--- src/rtl/bus_arbiter_mux_if.sv ---
// Bus-source selector interface: NSRC flattened sources and drive strobes in,
// one registered WIDTH-bit bus plus conflict debug status out.
interface bus_arbiter_mux_if #(
  parameter int WIDTH = 32,
  parameter int NSRC  = 32,
  parameter int SELW  = $clog2(NSRC)
);
  logic [NSRC*WIDTH-1:0] src_data;
  logic [NSRC-1:0]       drive_req;
  logic                  hold;
  logic                  conflict_clr;
  logic [WIDTH-1:0]      bus_out;
  logic                  bus_valid;
  logic [SELW-1:0]       bus_sel;
  logic                  conflict;
  logic [7:0]            conflict_cnt;

  // bus_valid qualifies bus_out/bus_sel for the current cycle; there is no
  // ready: the only back-pressure is hold, which freezes the bus in place.
  modport master (
    output src_data, drive_req, hold, conflict_clr,
    input  bus_out, bus_valid, bus_sel, conflict, conflict_cnt
  );

  modport slave (
    input  src_data, drive_req, hold, conflict_clr,
    output bus_out, bus_valid, bus_sel, conflict, conflict_cnt
  );
endinterface

--- src/rtl/bus_arbiter_mux.sv ---
// Registered NSRC-to-1 bus selector driven by per-source drive strobes, with
// fixed-priority or round-robin arbitration and multiple-driver detection.
module bus_arbiter_mux #(
  parameter int WIDTH     = 32,
  parameter int NSRC      = 32,
  parameter int SELW      = $clog2(NSRC),
  parameter int RR_MODE   = 0,
  parameter int ZERO_IDLE = 1
) (
  input  logic                clk,
  input  logic                clear,
  bus_arbiter_mux_if.slave    bus
);

  logic [WIDTH-1:0] r_bus_out;
  logic             r_bus_valid;
  logic [SELW-1:0]  r_bus_sel;
  logic [SELW-1:0]  r_last_grant;
  logic             r_conflict;
  logic [7:0]       r_conflict_cnt;

  logic             w_any;
  logic             w_multi;
  logic             w_rr_found;
  logic [SELW-1:0]  w_grant;
  logic [WIDTH-1:0] w_data;
  int               w_idx;

  // Two or more bits set iff clearing the lowest set bit leaves something.
  assign w_any   = |bus.drive_req;
  assign w_multi = (bus.drive_req & (bus.drive_req - 1'b1)) != '0;

  always_comb begin
    w_grant    = '0;
    w_rr_found = 1'b0;
    w_idx      = 0;
    if (RR_MODE == 0) begin
      for (int i = NSRC - 1; i >= 0; i--) begin
        if (bus.drive_req[i]) w_grant = SELW'(i);
      end
    end else begin
      // Rotating search starting just after the last winner.
      for (int k = 1; k <= NSRC; k++) begin
        w_idx = (int'(r_last_grant) + k) % NSRC;
        if (!w_rr_found && bus.drive_req[w_idx]) begin
          w_grant    = SELW'(w_idx);
          w_rr_found = 1'b1;
        end
      end
    end
  end

  assign w_data = bus.src_data[int'(w_grant)*WIDTH +: WIDTH];

  always_ff @(posedge clk) begin
    if (clear) begin
      r_bus_out      <= '0;
      r_bus_valid    <= 1'b0;
      r_bus_sel      <= '0;
      r_last_grant   <= SELW'(NSRC - 1);
      r_conflict     <= 1'b0;
      r_conflict_cnt <= 8'd0;
    end else begin
      if (!bus.hold) begin
        if (w_any) begin
          r_bus_out    <= w_data;
          r_bus_sel    <= w_grant;
          r_bus_valid  <= 1'b1;
          r_last_grant <= w_grant;
        end else begin
          r_bus_valid <= 1'b0;
          if (ZERO_IDLE != 0) r_bus_out <= '0;
        end
      end
      // Conflict tracking runs through hold; a new conflict beats a clear.
      if (w_multi) begin
        r_conflict <= 1'b1;
        if (bus.conflict_clr)
          r_conflict_cnt <= 8'd1;
        else if (r_conflict_cnt != 8'hFF)
          r_conflict_cnt <= r_conflict_cnt + 8'd1;
      end else if (bus.conflict_clr) begin
        r_conflict     <= 1'b0;
        r_conflict_cnt <= 8'd0;
      end
    end
  end

  assign bus.bus_out      = r_bus_out;
  assign bus.bus_valid    = r_bus_valid;
  assign bus.bus_sel      = r_bus_sel;
  assign bus.conflict     = r_conflict;
  assign bus.conflict_cnt = r_conflict_cnt;

endmodule

--- src/flat_wrapper.sv ---
// flat-port wrapper written by rule: the top's interface ports become plain ports
module bus_arbiter_mux_flat 
#(
  parameter int WIDTH     = 32,
  parameter int NSRC      = 32,
  parameter int SELW      = $clog2(NSRC),
  parameter int RR_MODE   = 0,
  parameter int ZERO_IDLE = 1
)
  (clk, clear, bus_src_data, bus_drive_req, bus_hold, bus_conflict_clr, bus_bus_out, bus_bus_valid, bus_bus_sel, bus_conflict, bus_conflict_cnt);
  bus_arbiter_mux_if #(.WIDTH(WIDTH), .NSRC(NSRC), .SELW(SELW)) bus_i ();
  input  logic clk;
  input  logic clear;
  input wire logic [$bits(bus_i.src_data)-1:0] bus_src_data;
  input wire logic [$bits(bus_i.drive_req)-1:0] bus_drive_req;
  input wire logic [$bits(bus_i.hold)-1:0] bus_hold;
  input wire logic [$bits(bus_i.conflict_clr)-1:0] bus_conflict_clr;
  output wire logic [$bits(bus_i.bus_out)-1:0] bus_bus_out;
  output wire logic [$bits(bus_i.bus_valid)-1:0] bus_bus_valid;
  output wire logic [$bits(bus_i.bus_sel)-1:0] bus_bus_sel;
  output wire logic [$bits(bus_i.conflict)-1:0] bus_conflict;
  output wire logic [$bits(bus_i.conflict_cnt)-1:0] bus_conflict_cnt;
  assign bus_i.src_data = bus_src_data;
  assign bus_i.drive_req = bus_drive_req;
  assign bus_i.hold = bus_hold;
  assign bus_i.conflict_clr = bus_conflict_clr;
  assign bus_bus_out = bus_i.bus_out;
  assign bus_bus_valid = bus_i.bus_valid;
  assign bus_bus_sel = bus_i.bus_sel;
  assign bus_conflict = bus_i.conflict;
  assign bus_conflict_cnt = bus_i.conflict_cnt;
  bus_arbiter_mux #(.WIDTH(WIDTH), .NSRC(NSRC), .SELW(SELW), .RR_MODE(RR_MODE), .ZERO_IDLE(ZERO_IDLE)) u_core (.clk(clk), .clear(clear), .bus(bus_i));
endmodule
--- config.mk ---
export PLATFORM = ihp-sg13g2
export DESIGN_NAME = bus_arbiter_mux_flat
export DESIGN_NICKNAME = d
export VERILOG_FILES = /design/src/rtl/bus_arbiter_mux_if.sv /design/src/rtl/bus_arbiter_mux.sv /design/src/flat_wrapper.sv
export SDC_FILE = /design/constraint.sdc
export NUM_CORES = 1
export LEC_CHECK = 0
export BUFFER_PORTS_ARGS = -buffer_cell sg13g2_buf_2
export CAP_MARGIN = 15
export CORE_AREA = 24 24 356 359
export DETAILED_ROUTE_END_ITERATION = 7
export DIE_AREA = 0 0 380 383
export MAX_ROUTING_LAYER = Metal4
export PLACE_DENSITY = 0.47
export SETUP_SLACK_MARGIN = 0.1
export SLEW_MARGIN = 20
export SYNTH_ARGS = -nofsm -noshare
export SYNTH_HDL_FRONTEND = slang
export SYNTH_SLANG_ARGS = --single-unit
--- constraint.sdc ---
create_clock -name clk -period 1.6 [get_ports clk]
set_input_delay 0 -clock clk [delete_from_list [all_inputs] [get_ports clk]]
set_output_delay 0 -clock clk [all_outputs]
set_load 0.01 [all_outputs]
==> reports/summary.md, run 1 <==
The run finished, with violations left. The checks that failed: negative setup slack. Worst path arrival time: 1.84 ns. Once detail routing completed, the nets flagged for antenna violations numbered 0. The area of the core came out at 109,100 µm². The well-tap cell count was 0; the endpoint required time on the critical path was 1.67 ns. The flip-flop and latch count after synthesis was 47; the tightest slew margin relative to the limit was 87.75%. The hold path endpoint was u_core.bus.bus_sel[4].

The path type of the worst min-delay path was in2reg. The chip width is 380 µm, and the ratio of final minimum period to clock period is 110.5%. Row generation in the floorplan step produced 87 rows. TritonCTS built the clock tree. The max-cap violation count is 0, and the number of nets in the finished design is 3,886. The slew at the pin closest to its max-slew limit is 0.3072 ns. The logs give 18,860 for the via count of the first global-routing pass and 0.18 ns for the source-to-sink clock delay at the later pin of the worst-skew pair. The leading area contributor after synthesis is mux4_1. For this run, the leading register cell type out of synthesis is dfrbpq_1. The synthesis-to-layout area growth came out at 73.76%. Number of warnings printed during yosys synthesis: 1.

Power spread over the standard cell area amounts to 174.6 nW/µm². For the count of unique library cells instantiated by Yosys, the log shows 38. Global routing consumed, over all layers together, 17.92% of the routing resources. Measured in cells, the most critical reg-to-reg path has a length of 8. Highest fanout seen on the critical path: 6. The run gives 7.337 mV as the highest ir drop seen on vdd.

The slack of the critical path was -0.1679 ns; the number of sinks driven by the clock tree was 47. The run gives 0 as the number of remaining DRC errors. The level count of the clock H-tree was 3; the clock period minus final worst setup slack was 1.768 ns. For this configuration, the core starts out at a cell density of 19.72%. After clock tree synthesis, the clock-pin slew on the worst setup and hold paths is 0.03 ns. In the final layout, the share of cells above drive strength 1 is 52.85%. The critical path is of the in2reg type.

The post-synthesis average cell area is 15.72 µm². The tools report the start point of the worst hold path as clear. Wires add up to 152,400 µm. Dividing the detail-routed wire length by the instance count gives 53.91 µm. Measured along the y axis, the die boundary spans 383 µm.

The critical path startpoint category is an input port. The endpoint identified for the worst register-to-register timing path is u_core.bus.conflict_cnt[4]. The number of max-fanout violations in the final report is 0. Setup repair after global routing could not meet its margin everywhere.

The max-slew violation count was 0. The number of violations reported at the end of detailed-routing iteration 0 was 1,312. The count of boundary I/O pins came out at 1,107.

Summing over every cut layer, the via total after detailed routing is 17,560. The logs give 4776 nW for the leakage power figure and 5 for the length of the first detailed-routing pass in iterations. The run gives 2 as the deepest clock path buffer count. The tools report the slack of the worst reg-to-reg path as 0.21 ns. The maximum operating frequency was 565.6 MHz; the synthesized area was 21,510 µm². The portion of the post-synthesis area used by sequential elements was 10.70%; the final setup skew was 0.0008898 ns.

The logs give 2,826 for the post-layout instance count excluding filler cells and 9 for the number of buffers created by CTS. The run gives 9 as the maximum number of pins on one net before global-route repair. The tree is rooted in a buf_16. In the synthesized netlist, the number of instances is 1,368.

The first global-routing pass estimated 197,100 µm of wire. Counting tap cells, the placed design contains a total of 2,732 instances. The tools report the initial antenna violation count as 1.

The die covers 145,500 µm². Count of input and output buffers: 1,106. The count of endpoints failing hold in the final timing report is 0, and the remaining global-route overflow is 0. The share of the synthesized area in the top cell type was 30.11%. Setup violations remaining at the end of the flow were counted as 38. In this run the critical register-to-register path is launched from u_core.bus.conflict_cnt[1].

The tools report the core occupancy in the finished layout as 34.27%. The kind of capture point of the worst setup path was a flop. At the end of routability-driven placement, the weighted congestion stood at 0.8759. The most frequent cell after synthesis was nand2_1.

Once detailed placement completed, the half-perimeter wirelength came to 138,300 µm. The commonest cells after synthesis are nand2_1, mux4_1, mux2_1. Ranked by total cell area, the synthesized netlist is headed by mux4_1, dfrbpq_1, mux2_1, nand2_1, buf_8. The detailed-route vias per instance was 6.213; the hold path depth was 2.
## cells in the final DEF (no fill, tap or decap), types with 7 or more instances in the layout
cell type  instances
and2_1            19
nor3_2             7
mux4_1           170
nor4_1             8
nand4_1           19
nand3_1          101
nand2_2           15
buf_16            67
buf_2           1182
tiehi             47
mux2_1            99
a21o_1            15
nor2_2            32
nand2_1          199
buf_8             89
or2_1             17
o21ai_1           96
a21oi_2           25
a221oi_1          25
or4_1              7
a22oi_1           41
nor2_1            42
inv_1             22
buf_4             36
nor4_2            27
a21oi_1           61
nor3_1            29
dfrbpq_1          47
nand2b_1          42
buf_1            213
## per-stage QoR
step	hold WS, ns	total power, W	worst slack [ns]	setup TNS, ns	area, µm²
global route	0.003021	0.006829	-0.2229	-5.690	37380
detailed placement	0.2254	0.004828	-0.8385	-21.24	33630
finish	0.04336	0.006527	-0.1679	-2.451	37380
global placement	0.2280	0.004800	-0.5866	-15.71	33600
CTS	0.002882	0.006424	-0.1544	-1.919	36410
floorplan	0.1398	0.003203	0.09051	0	22000
## worst max-delay path by stage
stage                 startpoint                      to  slack, ns  cells after the start
6_report       bus_drive_req[17]  u_core.bus.bus_out[15]      -0.17                     14
5_1_grt        bus_drive_req[26]  u_core.bus.bus_out[15]      -0.22                     14
4_1_cts        bus_drive_req[30]  u_core.bus.bus_out[15]      -0.15                     12
3_5_place_dp    bus_drive_req[8]  u_core.bus.bus_out[15]      -0.84                     14
3_3_place_gp    bus_drive_req[8]  u_core.bus.bus_out[11]      -0.59                     14
2_1_floorplan  bus_drive_req[12]  u_core.bus.bus_out[18]       0.09                     13
## critical path, stage by stage
cell	delay, ns
buf_2	0.07
or4_1	0.23
a21oi_2	0.09
o21ai_1	0.06
buf_4	0.10
a21o_1	0.13
buf_8	0.13
buf_4	0.10
and2_1	0.10
and2_2	0.11
buf_8	0.09
a221oi_1	0.14
nand4_1	0.31
a21o_1	0.18
## cell families (layout without fill, tap and decap cells)
group | count (synthesis) | in the layout | share of synthesized area [%]
buf+inv | 200 | 1611 | 13.76
compound gates | 264 | 264 | 12.46
simple gates | 576 | 576 | 23.74
mux | 275 | 275 | 38.97
xor+xnor | 5 | 5 | 0.3374
other cells | 1 | 48 | 0.03374
flops | 47 | 47 | 10.70
## report_power, final
| group | internal [W] | switching (W) |
|---|---|---|
| sequential | 0.00169 | 0.0000380 |
| clock | 0.000821 | 0.000521 |
| combinational | 0.00205 | 0.00141 |
| total | 0.00456 | 0.00197 |
## flip-flops by register name (all words and copies together), names as in the netlist
name / cells
u_core.bus.conflict: 1
u_core.bus.bus_valid: 1
u_core.bus.bus_out: 32
u_core.bus.bus_sel: 5
u_core.bus.conflict_cnt: 8
## cell type report
class,instances,area (µm²)
Fill cell,7290,71700
Timing Repair Buffer,1579,17540
Multi-Input combinational cell,1120,16660
Sequential cell,47,2302
Clock buffer,9,408.2
Tie cell,47,341.1
Inverter,22,121.6
Clock inverter,1,5.443
Antenna cell,1,5.443
## per-layer routing
metal	part of all wire, %	wire (µm)	global-route usage, %
Metal4	3.0	4600	0.4287
Metal2	50	76730	30.46
Metal5	0	0	-
Metal3	47	71030	21.93
## timing repair
item,in CTS,in global routing
endpoints found under the setup margin,41,41
pin swaps,89,66
hold endpoints to repair,1,0
setup buffers,57,25
hold buffers,1,0
resized for setup,220,78
cloned,0,0
Power figures use the tool's default switching activity.
==> run 2, diff against run 1 <==
Settings changed: CORE_AREA 24 24 356 359 to 20 20 362 365, DIE_AREA 0 0 380 383 to 0 0 382 385, PLACE_DENSITY 0.47 to 0.45.
==> reports/summary.md, run 2 (same netlist as run 1, synthesis figures left out) <==
TritonCTS built the clock tree. The tools report the initial antenna violation count as 2 (+1). The number of buffers added to fix hold violations after cts was 0 (-1). Critical path startpoint category: an input port. Setup repair after global routing could not meet its margin everywhere.

The count of endpoints failing hold in the final timing report was 0 (unchanged). The max-slew violation count is 0 (unchanged), and the well-tap cell count is 0 (unchanged). The slack of the critical path is -0.2270 ns (-0.05913 ns).

Worst-path cell with the longest stage delay: a221oi_1. The worst reg2reg path startpoint is u_core.bus.conflict_cnt[1]. The setup violation total in the final timing report is 35 (-7.9%). The half-perimeter wire length after placement was 133,700 µm (-3.3%).

The path class of the tightest hold or removal check is in2reg. The number of remaining DRC errors was 0 (unchanged). For the count of boundary I/O pins, the log shows 1,107 (unchanged). The worst hold path begins at bus_conflict_clr. The stage delay of the slowest cell on the critical path works out to 0.24 ns (-0.07 ns). The number of max-fanout violations in the final report was 0 (unchanged); the number of flip-flops under the largest register name was 32 (unchanged). The ratio of final minimum period to clock period is 114.2% (+3.7 points). The run gives 0 (unchanged) as the post-route antenna net violation count. The count of input and output buffers is 1,106 (unchanged), and the starting density of the core is 18.50% (-1.2 points). Highest ir drop seen on vdd: 9.740 mV (+33%). The leakage power figure was 5253 nW (+10%). The endpoint required time on the critical path came out at 1.64 ns (-0.03 ns).

The flow ran to the end, but the final reports show violations. The number of nets in the finished design is 3,862 (-0.62%). For the maximum number of pins on one net before global-route repair, the log shows 9 (unchanged). The fraction of layout cells with a size suffix above 1 is 53.16% (+0.31 points), and the max-cap violation count is 0 (unchanged).

The signal on the critical path passes through buf_8 -> buf_8 -> nor4_2 -> nor2b_2 -> o21ai_1 -> a21o_1 -> buf_8 -> buf_16 -> buf_16 -> buf_16 -> mux2_1 -> mux4_1 -> and2_1 -> a221oi_1 -> a21oi_1. The power per cell area works out to 174.7 nW/µm² (about the same). The checks that failed: negative setup slack. The level count of the clock H-tree was 3 (unchanged). Most frequent standard cell in the layout excluding fill and tap cells: buf_2. The run gives -0.6042 ns (+0.2342 ns) as the minimum setup slack after placement.

The highest fanout seen on the critical path is 5 (-1), and the floorplan die height is 385 µm (+0.52%). The run gives 2,803 (-0.81%) as the post-layout instance count excluding filler cells. The deepest clock path buffer count came out at 2 (unchanged). The chip width was 382 µm (+0.53%).

The source-to-sink clock delay at the later pin of the worst-skew pair is 0.18 ns (about the same), and the synthesis-to-layout area growth is 68.67%. The tools report the number of violations reported at the end of detailed-routing iteration 0 as 1,194 (-9.0%). For the area enclosed by the die boundary, the log shows 147,100 µm² (+1.1%).

Length of the first detailed-routing pass in iterations: 5 (unchanged). The class of the most critical setup path was in2reg. Clock-pin slew on the worst setup and hold paths: 0.03 ns (about the same).

The total wire length after detailed routing is 146,000 µm (-4.2%). Clock tree root driver cell: buf_16. The logs give 17,130 (-2.5%) for the total via count in the routed design and 1.87 ns (+0.03 ns) for the worst path arrival time. The maximum operating frequency was 547.3 MHz (-3.2%); the count of placed standard cells including taps was 2,746 (+0.51%). The launch point of the worst path is bus_drive_req[31]. In the layout the commonest cells are buf_2, nand2_1, buf_1, mux4_1. The count of standard-cell rows was 90 (+3.4%). The run gives 18,550 (-1.6%) as the via count of the first global-routing pass.

STA classifies the critical path endpoint as a flop. The run gives 47 (unchanged) as the number of sinks driven by the clock tree. Slew at the pin closest to its max-slew limit: 0.3549 ns (+0.04774 ns).

The detailed-route vias per instance was 6.110 (-1.7%); the number of buffers created by CTS was 9 (unchanged). The area of the core was 116,300 µm² (+6.6%). The logs give 85.85% (-1.9 points) for the tightest slew margin relative to the limit and 0.006338 W (-2.9%) for the total power.

The logs give 16.99% (-0.93 points) for the total global-route track usage and 0 (unchanged) for the remaining global-route overflow. The clock period minus final worst setup slack is 1.827 ns (+0.05913 ns). The logs give 189,400 µm (-3.9%) for the global-route wire length before repair and 0.8973 (+2.4%) for the last weighted congestion value of the routability-driven placer. The final setup skew is 0.004047 ns (+0.003157 ns), and the detail-routed net length per standard cell is 52.07 µm (-3.4%).
## run 2: changes by cell type in the layout (fill, tap and decap cells not counted), sizes merged
cell,change
dlygate4sd3,-1
antennanp,+1
buf,-23
## run 2: per-stage QoR
step	hold slack, ns	setup TNS, ns	area (µm²)	utilization, %
after floorplan	0.1398	0	22000	-
after global placement	0.2419	-13.00	33830	29.10
after detailed placement	0.2362	-14.08	33850	29.11
after CTS	0.005574	-1.735	35430	30.47
after global routing	0.02430	-5.038	36280	31.21
final	0.06178	-3.079	36280	31.21
## run 2: repair_timing
action,4_1_cts,5_1_grt
setup buffers,21,24
pin swaps,49,68
cloned,0,0
endpoints found under the hold margin,0,0
setup endpoints to repair,39,41
resized for setup,120,75
## run 2: critical path: cells and delay by family
kind	cells	cell delay (ns)
AND/OR/NAND/NOR	3	0.30
buffers and inverters	6	0.47
multiplexers	2	0.35
AO/OA/AOI/OAI	4	0.75
## run 2: cell type report
class                   count  area, µm²
tie cells                  47      341.1
clock inverters             1      5.443
repair buffers           1555      16480
diodes                      2      10.89
flip-flops and latches     47       2302
inverters                  22      121.6
clock buffers               9      408.2
multi-input cells        1120      16610
fillers                  7992      79980
## run 2: worst paths after layout
check / to / slack [ns] / cells past startpoint
min: u_core.bus.conflict / 0.06 / 3
max reg2reg: u_core.bus.conflict_cnt[2] / 0.24 / 8
max: u_core.bus.bus_out[31] / -0.23 / 15
min reg2reg: u_core.bus.bus_out[3] / 0.28 / 2
## run 2: power by group
group	internal, W	switching [W]	total (W)
clock network	0.000821	0.000492	0.00132
registers	0.00169	0.0000367	0.00173
logic	0.00193	0.00136	0.00329
total	0.00444	0.00189	0.00634
## run 2: routing by layer
| metal | global-route usage (%) | vias to the layer above | wire length (µm) |
|---|---|---|---|
| Metal5 | - | - | 0 |
| Metal4 | 0.1803 | 0 | 3780 |
| Metal3 | 21.16 | 466 | 69020 |
| Metal2 | 28.52 | 8440 | 73160 |
| Metal1 | - | 8220 | - |
==> run 3, diff against run 2 <==
Settings changed: CORE_AREA 20 20 362 365 to 20 20 358 361, DIE_AREA 0 0 382 385 to 0 0 378 381.
==> reports/summary.md, run 3 (same netlist as run 1, synthesis figures left out) <==
The logs give 144,300 µm (-1.1%) for the total wire length after detailed routing and 0.001927 W (+2.0%) for the reported net switching power. The class of the most critical setup path is in2reg. The final cell area excluding filler cells was 37,750 µm² (+4.0%). The number of max-fanout violations in the final report is 0 (unchanged), and the core occupancy in the finished layout is 33.25% (+2.0 points). The number of flip-flops under the largest register name is 32 (unchanged). Leaving out fill and tap cells, the most frequent cells in the layout are buf_2, nand2_1, buf_1, mux4_1, mux2_1.

The number of violations reported at the end of detailed-routing iteration 0 is 1,142 (-4.4%). Setup repair after global routing could not meet its margin everywhere. TritonCTS built the clock tree. The most frequent standard cell in the layout excluding fill and tap cells is buf_2.

For the final setup skew, the log shows 0.003885 ns (-0.0001620 ns). The run finished, with violations left. The floorplan die height is 381 µm (-1.0%). The number of remaining DRC errors was 0 (unchanged). Relative to the synthesized area, the layout overhead comes to 75.47%. The tools report the number of buffers created by CTS as 9 (unchanged). The run gives 26.5% (-0.8 points) as the sequential share of power.

The proportion of total power due to net switching came out at 29.61% (-0.19 points). The run gives 0 (unchanged) as the number of buffers added to fix hold violations after cts. The cell sitting at the root of the clock tree is a buf_16. The detail-routed net length per standard cell is 51.09 µm (-1.9%). The clock period minus final worst setup slack was 1.712 ns (-0.1146 ns); the number of diodes added for antenna fixing was 0 (-2). The logs give 9 (unchanged) for the maximum number of pins on one net before global-route repair and 0 (unchanged) for the well-tap cell count. The logs give 0 (unchanged) for the post-route antenna net violation count and 7,627 (-4.6%) for the fill cell instance count of the final layout. Walking the worst path, the cells encountered are buf_16 -> nor4_2 -> buf_2 -> a21oi_2 -> o21ai_1 -> a21o_2 -> buf_8 -> buf_16 -> buf_16 -> buf_8 -> buf_16 -> mux4_1 -> a22oi_1 -> nand2_1 -> nand2_1 -> nand4_1.

The slack of the critical path was -0.1124 ns (+0.1146 ns); the ratio of final minimum period to clock period was 107.0% (-7.2 points). For the count of standard-cell rows, the log shows 89 (-1.1%). The worst setup path is launched from an input port.

Path type of the worst min-delay path: in2reg. The detailed-route vias per instance was 6.103 (-0.12%). The chip width was 378 µm (-1.0%). The total global-route track usage was 17.01% (+0.017 points). Fraction of layout cells with a size suffix above 1: 54.02% (+0.86 points). The final reports fail on negative setup slack.

The leakage power figure was 5039 nW (-4.1%). For the number of sinks driven by the clock tree, the log shows 47 (unchanged). The run gives 38 (+8.6%) as the setup violation total in the final timing report. The combinational share of power is 53.4% (+1.4 points), and the half-perimeter wire length after placement is 130,900 µm (-2.1%). The area enclosed by the die boundary was 144,000 µm² (-2.1%). Part of the power in the clock network: 20.1% (-0.7 points). The highest ir drop seen on vdd came out at 3.233 mV (-67%). The clock-pin slew on the worst setup and hold paths was 0.03 ns (about the same). The number of nets in the finished design is 3,886 (+0.62%), and the length of the first detailed-routing pass in iterations is 4 (-1). The logs give 113,500 µm² (-2.4%) for the area of the core and 0.18 ns (about the same) for the source-to-sink clock delay at the later pin of the worst-skew pair. For the last weighted congestion value of the routability-driven placer, the log shows 0.8739 (-2.6%). The highest fanout seen on the critical path was 7 (+2).

The worst setup path is captured at a flop. The stage delay of the slowest cell on the critical path is 0.27 ns (+0.03 ns), and the max-slew violation count is 0 (unchanged). The cell family contributing the most delay on the critical path is buffers and inverters. The maximum operating frequency is 584.0 MHz (+6.7%), and the worst path arrival time is 1.76 ns (-0.11 ns). The power per cell area is 172.4 nW/µm² (-1.3%), and the global-route wire length before repair is 185,800 µm (-1.9%). The worst-path cell with the longest stage delay is mux4_1. The remaining global-route overflow is 0 (unchanged).

The total via count in the routed design is 17,240 (+0.67%), and the deepest clock path buffer count is 2 (unchanged). The logs give 0 (unchanged) for the count of endpoints failing hold in the final timing report and 0 (-2) for the initial antenna violation count. The run gives 86.18% (+0.33 points) as the tightest slew margin relative to the limit. The most frequent cell on the critical path is buf_16. The final-layout worst hold slack was 0.06212 ns (+0.0003410 ns). The endpoint required time on the critical path came out at 1.65 ns (about the same). The placement-stage cell area is 33,970 µm² (+0.38%), and the count of input and output buffers is 1,106 (unchanged). The via count of the first global-routing pass is 18,690 (+0.73%), and the count of boundary I/O pins is 1,107 (unchanged). The slew at the pin closest to its max-slew limit came out at 0.3466 ns (-0.008301 ns).

The level count of the clock H-tree was 3 (unchanged); the internal power was 0.004577 W (+3.0%). The starting density of the core was 18.95% (+0.45 points); the number of buffers and inverters on the critical path was 7 (+1). Max-cap violation count: 0 (unchanged).
run 3: changes by cell type in the layout (fill, tap and decap cells not counted), sizes merged:
cell and delta:
buf +24, antennanp -2
run 3: worst paths after layout:
kind,depth (start not counted),slack (ns),start,end
min,3,0.06,bus_conflict_clr,u_core.bus.conflict
max,16,-0.11,bus_drive_req[13],u_core.bus.bus_out[10]
min reg2reg,2,0.28,u_core.bus.bus_out[12],u_core.bus.bus_out[12]
max reg2reg,8,0.26,u_core.bus.conflict_cnt[1],u_core.bus.conflict_cnt[2]
run 3: per-stage QoR:
step           total power [W]  cells  setup TNS [ns]  worst slack (ns)
6_report              0.006509   2825          -2.383           -0.1124
5_1_grt               0.006830   2825          -6.043           -0.2149
4_1_cts               0.006404   2788         -0.5711          -0.06259
3_5_place_dp          0.004873   2742          -12.85           -0.5222
3_3_place_gp          0.004857   2742          -13.83           -0.5050
2_1_floorplan         0.003203   1414               0           0.09051
run 3: layer usage:
metal	part of all wire, %	routed length [µm]	vias to the layer above	GRT usage [%]
Metal1	-	-	8266	-
Metal2	50	72110	8457	28.46
Metal3	47	67430	517	21.23
Metal4	3.3	4799	0	0.2120
Metal5	0	0	-	-
run 3: layout make-up:
class,count,area (µm²),share of cell area (%)
Timing Repair Buffer,1579,17810,47.19
Multi-Input combinational cell,1120,16750,44.39
Sequential cell,47,2302,6.100
Clock buffer,9,408.2,1.082
Tie cell,47,341.1,0.9037
Inverter,22,123.4,0.3269
Clock inverter,1,5.443,0.01442
run 3: power by group through the flow:
stage / clock, W / combinational, W / sequential, W
after global routing: 0.00141 / 0.00370 / 0.00173
final: 0.00131 / 0.00348 / 0.00172
after global placement: 0 / 0.00312 / 0.00174
after CTS: 0.00135 / 0.00333 / 0.00172
after floorplan: 0 / 0.00146 / 0.00174
after detailed placement: 0 / 0.00314 / 0.00174
run 3: timing repair:
action | 4_1_cts | 5_1_grt
setup buffers | 36 | 38
setup endpoints to repair | 34 | 40
resized for setup | 171 | 99
pin swaps | 84 | 70
run 3: worst register-to-register path: cells and delay by family (launching register included):
family / cells / stage delay (ns)
XOR/XNOR: 1 / 0.11
AO/OA/AOI/OAI: 1 / 0.17
AND/OR/NAND/NOR: 5 / 0.67
flip-flops: 1 / 0.22
buffers and inverters: 1 / 0.05
